$ cat config.mk
export PLATFORM = asap7
export DESIGN_NAME = gray_counter
export DESIGN_NICKNAME = d
export VERILOG_FILES = /design/src/rtl/gray_pkg.sv /design/src/rtl/bin_to_gray.sv /design/src/rtl/gray_counter.sv
export SDC_FILE = /design/constraint.sdc
export NUM_CORES = 1
export LEC_CHECK = 0
export ABC_CLOCK_PERIOD_IN_PS = 710
export BUFFER_PORTS_ARGS = -buffer_cell BUFx3_ASAP7_75t_R
export CAP_MARGIN = 5
export CELL_PAD_IN_SITES_DETAIL_PLACEMENT = 1
export CELL_PAD_IN_SITES_GLOBAL_PLACEMENT = 1
export CORE_UTILIZATION = 46
export CORNER = TC
export CTS_BUF_LIST = BUFx8_ASAP7_75t_R
export DETAILED_ROUTE_END_ITERATION = 12
export MAX_ROUTING_LAYER = M5
export PLACE_DENSITY_LB_ADDON = 0.3
export SLEW_MARGIN = 20
export SYNTH_ARGS = -nofsm -noshare
export SYNTH_HDL_FRONTEND = slang
export SYNTH_HIERARCHICAL = 1
export SYNTH_MINIMUM_KEEP_SIZE = 0
export SYNTH_SLANG_ARGS = --single-unit
$ cat constraint.sdc
# times in ps, capacitances in fF
create_clock -name clk -period 710 [get_ports clk]
set_input_delay 71 -clock clk [delete_from_list [all_inputs] [get_ports clk]]
set_output_delay 71 -clock clk [all_outputs]
set_load 0.5 [all_outputs]
$ cat src/rtl/gray_pkg.sv
// Shared width default and Gray-code helpers for the Gray counter and its neighbours.
// Helpers work on a wide vector; callers zero-extend and truncate to their own WIDTH.
package gray_pkg;

  localparam int unsigned GRAY_WIDTH_DEFAULT = 4;
  localparam int unsigned MAX_WIDTH          = 32;

  function automatic logic [MAX_WIDTH-1:0] bin2gray(input logic [MAX_WIDTH-1:0] b);
    return b ^ (b >> 1);
  endfunction

  // Terminal value: all-ones of 'width' bits when counting up, zero when counting down.
  function automatic logic is_terminal(input logic [MAX_WIDTH-1:0] cnt,
                                       input logic                 up,
                                       input int unsigned          width);
    logic [MAX_WIDTH-1:0] all_ones;
    all_ones = (width >= MAX_WIDTH) ? '1 : ((MAX_WIDTH'(1) << width) - MAX_WIDTH'(1));
    return up ? (cnt == all_ones) : (cnt == '0);
  endfunction

endpackage

$ cat src/rtl/bin_to_gray.sv
// Combinational binary-to-reflected-Gray mapping, WIDTH bits, no carry.
module bin_to_gray
  import gray_pkg::*;
#(
  parameter int unsigned WIDTH = GRAY_WIDTH_DEFAULT
) (
  input  logic [WIDTH-1:0] bin,
  output logic [WIDTH-1:0] gray
);

  logic [MAX_WIDTH-1:0] gray_wide;

  assign gray_wide = bin2gray(MAX_WIDTH'(bin));
  assign gray      = gray_wide[WIDTH-1:0];

endmodule

$ cat src/rtl/gray_counter.sv
// Up/down binary counter emitting its current value as a registered Gray word
// under a valid/ready handshake; the count only advances when a word is emitted.
module gray_counter
  import gray_pkg::*;
#(
  parameter int unsigned WIDTH = GRAY_WIDTH_DEFAULT
) (
  input  logic             clk,
  input  logic             rst,
  input  logic             en,
  input  logic             up,
  input  logic             load,
  input  logic [WIDTH-1:0] load_bin,
  output logic [WIDTH-1:0] g_out,
  output logic             valid_out,
  input  logic             ready_in,
  output logic             wrap
);

  logic [WIDTH-1:0] cnt;
  logic [WIDTH-1:0] cnt_gray;
  logic             slot_free;
  logic             step;
  logic             terminal;

  bin_to_gray #(.WIDTH(WIDTH)) u_bin_to_gray (
    .bin  (cnt),
    .gray (cnt_gray)
  );

  // Handshake: a word transfers on a rising edge where valid_out & ready_in.
  // While valid_out & ~ready_in, g_out/wrap/valid_out hold and the count is frozen.
  // A new word may be loaded in the same edge that the old one is taken.
  assign slot_free = ~valid_out | ready_in;
  assign step      = en & slot_free & ~load;
  assign terminal  = is_terminal(MAX_WIDTH'(cnt), up, WIDTH);

  always_ff @(posedge clk) begin
    if (rst) begin
      cnt       <= '0;
      g_out     <= '0;
      valid_out <= 1'b0;
      wrap      <= 1'b0;
    end else begin
      if (load) begin
        cnt <= load_bin;
      end else if (step) begin
        cnt <= up ? cnt + WIDTH'(1) : cnt - WIDTH'(1);
      end

      if (step) begin
        g_out <= cnt_gray;
        wrap  <= terminal;
      end

      // A load cycle never refills, but it still lets a pending word be consumed.
      valid_out <= step | (valid_out & ~ready_in);
    end
  end

endmodule

==> results of run 1 <==
## path summary, 6_finish.rpt
| check | startpoint | end | cells after the start |
|---|---|---|---|
| worst max-delay path | cnt[1]$_SDFFE_PP0P_ | cnt[2]$_SDFFE_PP0P_ | 6 |
| worst min-delay path | rst | wrap$_SDFFE_PP0P_ | 2 |
| worst max register to register | cnt[1]$_SDFFE_PP0P_ | cnt[2]$_SDFFE_PP0P_ | 6 |
| worst min register to register | wrap$_SDFFE_PP0P_ | wrap$_SDFFE_PP0P_ | 1 |
## worst max-delay path: cells and delay by family, from the launching register on
kind / cells / cell delay, ps
XOR/XNOR: 2 / 67
buffers and inverters: 1 / 35
flip-flops: 1 / 69
adder cells (fa/ha/maj): 1 / 34
AND/OR/NAND/NOR: 1 / 11
AO/OA/AOI/OAI: 1 / 28
## logic make-up (layout without fill, tap and decap cells)
logic type                 after synthesis  count (layout)  synth area share [%]
buffers and inverters                   17              32                  10.9
xor gates and xnor gates                 7               7                  13.2
DFF                                     10              10                  32.1
adders and majority gates                1               1                  2.25
and+or+nand+nor                         21              21                  22.2
AOI/OAI and AO/OA                       15              15                  19.4
## stage by stage
step	utilization [%]	total power, mW	setup slack [ps]	hold WS [ps]	cell area [um^2]
2_1_floorplan	-	0.0301	459	55.8	9.08
3_3_place_gp	58.3	0.0328	452	58.1	11.0
3_5_place_dp	58.3	0.0330	447	58.6	11.0
4_1_cts	61.0	0.0530	453	42.9	11.5
5_1_grt	61.0	0.0541	446	44.0	11.5
6_report	61.0	0.0527	454	43.2	11.5
## registers in the layout, summed over array words and instances, names as in the netlist
register and cells:
g_out 4, cnt 4, wrap 1, valid_out 1
## metal layers
metal	GRT usage [%]	vias up	wire length, um
M1	-	256	-
M2	10.0	348	65
M3	11.0	36	81
M4	2.12	12	7
M5	4.24	0	13
M6	-	0	0
M7	-	-	0
## layout by cell type (no fill, tap or decap)
| cell | count |
|---|---|
| BUFx3 | 15 |
| INVx1 | 12 |
| DFFHQNx1 | 10 |
| OA211x2 | 7 |
| NOR2x1 | 4 |
| OR3x1 | 4 |
| NAND2x1 | 3 |
| OA21x2 | 3 |
| BUFx8 | 3 |
| XOR2x1 | 3 |
| OAI21x1 | 2 |
| XNOR2x1 | 2 |
| OR4x1 | 2 |
| INVx2 | 1 |
| INVx4 | 1 |
| XNOR2x2 | 1 |
| NOR2x2 | 1 |
| OR2x2 | 1 |
| AND2x2 | 1 |
| OR2x4 | 1 |
| OR5x1 | 1 |
| AND3x1 | 1 |
| AOI211x1 | 1 |
| AOI22x1 | 1 |
| XOR2x2 | 1 |
| AND4x1 | 1 |
| AO21x1 | 1 |
| OR3x2 | 1 |
| FAx1 | 1 |
## Yosys cell counts, types with 2 or more instances
master | instances | area share (%)
OR4x1 | 2 | 2.2
XNOR2x1 | 2 | 3.9
NAND2x1 | 3 | 2.9
OA211x2 | 7 | 9.0
OR3x1 | 4 | 3.9
OA21x2 | 3 | 3.4
NOR2x1 | 4 | 3.9
OAI21x1 | 2 | 2.6
INVx1 | 12 | 5.8
XOR2x1 | 3 | 5.8
DFFHQNx1 | 10 | 32
## power by group through the flow
stage	logic [mW]	registers (mW)	clock network (mW)
floorplan	0.0101	0.0200	0
global placement	0.0127	0.0201	0
detailed placement	0.0129	0.0201	0
CTS	0.0129	0.0198	0.0203
global route	0.0134	0.0198	0.0208
finish	0.0128	0.0197	0.0201
## layout make-up
type	instances	area (um^2)	share of cell area [%]
clock buffers	3	0.525	4.55
inverters	14	0.671	5.82
multi-input cells	44	5.18	44.9
flip-flops and latches	10	2.92	25.3
well taps	32	0.933	8.09
repair buffers	15	1.31	11.4
==> summary.txt, run 1 <==
Run status
  – Status: finished, final reports clean

Cells and area
  – Non-Filler Instances: ~120
  – Nets: 99
  – Diodes inserted: 0
  – P&R area growth vs syn: 27.0%
  – Fraction of layout cells with a size suffix above 1: ~43%
  – Number of fill cells: 140

Clock network
  – Reg clk slew, reported paths: about 11 ps
  – Worst-Skew Late Latency: roughly 42 ps
  – TritonCTS Buffers: 3
  – Post-CTS Hold Fix Bufs: 0
  – Clock sink count: 10
  – H-tree lvl count: 1
  – CTS Buffer Depth: 2
  – Root Driver: BUFx8
  – CTS tree: built
  – Setup Buffers After CTS: 0
  – Gates resized, CTS repair: 0

Synth
  – Library cells used by synthesis: 30
  – Post-synth top flop: DFFHQNx1
  – Seq cells post-synth: 10
  – Mapped Nets: 82
  – Mapped Cells: around 70
  – Mapped Area: 9.08 um^2
  – Asr flop ratio synth: 0%
  – Ys Warns: 33
  – Sequential cell area fraction in the yosys report: between 30% and 40%
  – Mapped Avg Cell Area: ~0.13 um^2

Pwr
  – PwrDens: roughly 4600 mW/mm^2
  – Worst IR Drop VDD: approximately 0.0015 V
  – Sw Ratio: 24.7%
  – Clock share of power: 38.2%
  – Switching power: ~0.013 mW
  – Sequential Power Share: between 30% and 40%
  – Logic pwr share: 24.3%
  – Leak: 9.37 nW
  – Cell Int Power: around 0.04 mW

Setup path
  – Critical path type: flop to flop
  – Crit. End Element: flop
  – Slowest-stage cell, CP: DFFHQNx1
  – Worst EP required: 742 ps
  – Crit path launch type: flop
  – Cell breakdown of the critical path: INVx1 -> FAx1 -> XNOR2x2 -> NOR2x2 -> XNOR2x1 -> OA211x2
  – Crit Path Max Fanout: 5
  – R2R Setup Slk: about 450 ps
  – Worst Path Arrival: 288 ps
  – Max stage delay on crit path: roughly 69 ps

Placed design
  – I/O Buffers: 15
  – Post-DP HPWL: ~130 um
  – Cell count after placement: ~120
  – GPL Wtd Cong: between 0.5 and 0.6

Drt
  – DR vias/cell: about 5.5
  – Drt initial violations: 4
  – Vias: approximately 650
  – First-pass DRT Iterations: 4
  – Final wirelength: about 170 um
  – Antenna-violating nets left: 0
  – Per-cell routed wire length: 1.42 um
  – DRC Markers: 0

Timing
  – Period utilisation layout: between 30% and 40%
  – Clock Skew: just under 0.9 ps
  – Setup_tns: 0 ps
  – Fin. max-slew vios: 0
  – Fin. Hold Viols: 0
  – Relative slew slack: between 60% and 70%
  – RSZ-0062 raised after global routing: no
  – Worst Tran Pin Value: about 110 ps
  – Max Fclk: 3.90 GHz
  – # setup viols final: 0
  – Post-layout min period: between 200 and 300 ps

GRT
  – Largest net degree at the start of global routing: 14
  – Global route overflow: 0
  – Vias in the first global route: approximately 700
  – GRT Util Overall: slightly above 7%
  – First-pass GRT wire length: approximately 290 um

Job
  – Max-Cap Viols: 0

Floorplanning
  – CORE AREA: 18.9 um^2
  – DIE AREA: 41.5 um^2
  – Top-level port count: 16
  – Chip width: 6.44 um
  – Die H: approximately 6.4 um
  – Row count: 16
  – Starting Density: slightly below 50%

Min path
  – Hold WC Path Type: primary input to flop
No activity file was read; power rests on OpenSTA's default activity.
==> run 2: changes to the inputs <==
--- a/config.mk
+++ b/config.mk
@@ -5,12 +5,13 @@
 export SDC_FILE = /design/constraint.sdc
 export NUM_CORES = 1
 export LEC_CHECK = 0
-export ABC_CLOCK_PERIOD_IN_PS = 710
+export ABC_AREA = 1
+export ABC_CLOCK_PERIOD_IN_PS = 250
 export BUFFER_PORTS_ARGS = -buffer_cell BUFx3_ASAP7_75t_R
 export CAP_MARGIN = 5
 export CELL_PAD_IN_SITES_DETAIL_PLACEMENT = 1
 export CELL_PAD_IN_SITES_GLOBAL_PLACEMENT = 1
-export CORE_UTILIZATION = 46
+export CORE_UTILIZATION = 42
 export CORNER = TC
 export CTS_BUF_LIST = BUFx8_ASAP7_75t_R
 export DETAILED_ROUTE_END_ITERATION = 12
==> constraint.sdc (replaced) <==
# times in ps, capacitances in fF
create_clock -name clk -period 250 [get_ports clk]
set_input_delay 25 -clock clk [delete_from_list [all_inputs] [get_ports clk]]
set_output_delay 25 -clock clk [all_outputs]
set_load 0.5 [all_outputs]
==> summary.txt, run 2 <==
Run status
  – Status: finished, final reports clean

Floorplanning
  – Die H: 6.70 um (+3.9%)
  – DIE AREA: 44.8 um^2 (+8.0%)
  – Top-level port count: 16 (unchanged)
  – Row count: 17 (+1)
  – CORE AREA: 21.3 um^2 (+13%)
  – Chip width: 6.70 um (+3.9%)
  – Starting Density: 43.4% (-4.6 points)

GRT
  – First-pass GRT wire length: 272 um (-5.2%)
  – Global route overflow: 0 (unchanged)
  – GRT Util Overall: 6.63% (-0.63 points)
  – Largest net degree at the start of global routing: 11 (-3)
  – Vias in the first global route: 694 (-0.43%)

Drt
  – DR vias/cell: 4.95 (-10%)
  – Vias: 634 (-2.8%)
  – First-pass DRT Iterations: 2 (-2)
  – Antenna-violating nets left: 0 (unchanged)
  – Wire length on M2: 52 um (-20%)
  – Final wirelength: 150 um (-11%)
  – DRC Markers: 0 (unchanged)
  – Drt initial violations: 2 (-2)
  – Per-cell routed wire length: 1.17 um (-18%)
  – Wire length on M3: 76 um (-6.2%)
  – DR WL M4: 11 um (+57%)

Synth
  – Mapped Nets: 86 (+4.9%)
  – Ys Warns: 33 (unchanged)
  – Synth top area share: 31.5% (-0.61 points)
  – Post-synth top flop: DFFHQNx1
  – Most common cell in the netlist: INVx1
  – Leading area contributor after synthesis: DFFHQNx1
  – Mapped Area: 9.26 um^2 (+1.9%)
  – Library cells used by synthesis: 21 (-30%)
  – Mapped Avg Cell Area: 0.123 um^2 (-3.5%)
  – Asr flop ratio synth: 0% (unchanged)
  – Largest cells by area after synthesis: DFFHQNx1, OA21x2, AOI21x1
  – Sequential cell area fraction in the yosys report: 31.5% (-0.61 points)
  – Post-synth top cells: INVx1, OA21x2, DFFHQNx1, AOI21x1, NAND2x1
  – Mapped Cells: 75 (+5.6%)
  – Seq cells post-synth: 10 (unchanged)

Timing
  – Max Fclk: 4.84 GHz (+24%)
  – Fin. Hold Viols: 0 (unchanged)
  – Worst Tran Pin Value: 56.6 ps (-56.0 ps)
  – WHS: 4.45 ps (-38.7 ps)
  – Slack of the critical path: 43.3 ps (-410 ps)
  – Fin. max-slew vios: 0 (unchanged)
  – RSZ-0062 raised after global routing: no
  – Relative slew slack: 82.3% (+18 points)
  – Post-layout min period: 207 ps (-49.5 ps)
  – Clock Skew: 1.13 ps (+0.260 ps)
  – Period utilisation layout: 82.7% (+47 points)
  – Setup_tns: 0 ps (unchanged)
  – # setup viols final: 0 (unchanged)

Setup path
  – Cell breakdown of the critical path: INVx1 -> FAx1 -> XOR2x2 -> XOR2x2 -> NAND2x1 -> AOI21x1
  – Max stage delay on crit path: 53 ps (-16 ps)
  – Slowest-stage cell, CP: DFFHQNx1
  – Crit Path Max Fanout: 2 (-3)
  – Most used cell, CP: XOR2x2
  – Crit path launch type: flop
  – CP bufs+invs: 1 (unchanged)
  – Worst EP required: 281 ps (-460 ps)
  – Critical path type: flop to flop
  – Crit. End Element: flop
  – Cell family with most CP delay: XOR/XNOR gates
  – Worst Path Arrival: 238 ps (-50 ps)

Clock network
  – TritonCTS Buffers: 3 (unchanged)
  – CTS tree: built
  – Setup Buffers After CTS: 0 (unchanged)
  – Clock sink count: 10 (unchanged)
  – Reg clk slew, reported paths: 11 ps (about the same)
  – Worst-Skew Late Latency: 42 ps (about the same)
  – H-tree lvl count: 1 (unchanged)
  – Gates resized, CTS repair: 0 (unchanged)
  – Post-CTS Hold Fix Bufs: 1 (+1)
  – Root Driver: BUFx8
  – CTS Buffer Depth: 2 (unchanged)

Cells and area
  – Fraction of layout cells with a size suffix above 1: 43.6% (+0.59 points)
  – Nets: 106 (+7.1%)
  – Top flop regs: cnt x4, g_out x4
  – Design Area, Final: 12.2 um^2 (+5.9%)
  – Util after Layout: 57.3% (-3.7 points)
  – Commonest non-fill, non-tap cell in the layout: BUFx3
  – P&R area growth vs syn: 32.0%
  – Diodes inserted: 0 (unchanged)
  – Most frequent cells in the layout: BUFx3, INVx1, OA21x2
  – Non-Filler Instances: 128 (+8.5%)

Pwr
  – Leak: 10.2 nW (+9.2%)
  – Worst IR Drop VDD: 0.00435 V (+180%)
  – Design Power: 0.168 mW (+220%)
  – PwrDens: 13700 mW/mm^2 (+200%)

Placed design
  – Pre-CTS setup slack: 36.9 ps (-410 ps)
  – Placed cell area: 11.4 um^2 (+4.0%)
  – Cell count after placement: 123 (+7.0%)
  – Post-DP HPWL: 126 um (-3.2%)
  – I/O Buffers: 15 (unchanged)
  – GPL Wtd Cong: 0.513 (-2.5%)

Min path
  – Hold WC Path Type: primary input to flop

Job
  – Max-Cap Viols: 0 (unchanged)
## run 2: worst min-delay path, stage by stage
cell and delay [ps]:
BUFx3 14, NAND2x1 10, AOI21x1 10
## run 2: cells by family (layout without fill, tap and decap cells)
family / Yosys count / in the layout / synth area share, %
AOI/OAI and AO/OA: 24 / 24 / 28.5
xor gates and xnor gates: 6 / 6 / 10.9
adders and majority gates: 1 / 1 / 2.20
buffers and inverters: 21 / 40 / 12.4
DFF: 10 / 10 / 31.5
and+or+nand+nor: 13 / 13 / 14.5
## run 2: cell type report
cell class	count	area [um^2]
flip-flops and latches	10	2.92
repair buffers	18	1.56
well taps	34	0.991
clock buffers	4	0.700
fillers	176	9.10
inverters	18	0.860
multi-input cells	44	5.19
## run 2: worst paths after layout
check	from	endpoint	slack, ps	depth (start not counted)
max reg2reg	cnt[0]$_SDFFE_PP0P_	cnt[2]$_SDFFE_PP0P_	43	6
min	load_bin[0]	cnt[0]$_SDFFE_PP0P_	4	3
min reg2reg	wrap$_SDFFE_PP0P_	wrap$_SDFFE_PP0P_	67	2
max	cnt[0]$_SDFFE_PP0P_	cnt[2]$_SDFFE_PP0P_	43	6
## run 2: power by group
| part | internal (mW) | switching, mW | total, mW |
|---|---|---|---|
| logic | 0.0209 | 0.0197 | 0.0406 |
| clock network | 0.0539 | 0.0185 | 0.0724 |
| registers | 0.0524 | 0.00221 | 0.0546 |
## run 2: layer usage
metal | global-route usage [%] | up-vias | part of all wire (%)
M5 | 3.38 | 0 | 6.0
M6 | - | 0 | 0
M1 | - | 266 | -
M2 | 9.23 | 332 | 35
M7 | - | - | 0
M4 | 2.33 | 15 | 7.3
M3 | 10.1 | 21 | 51
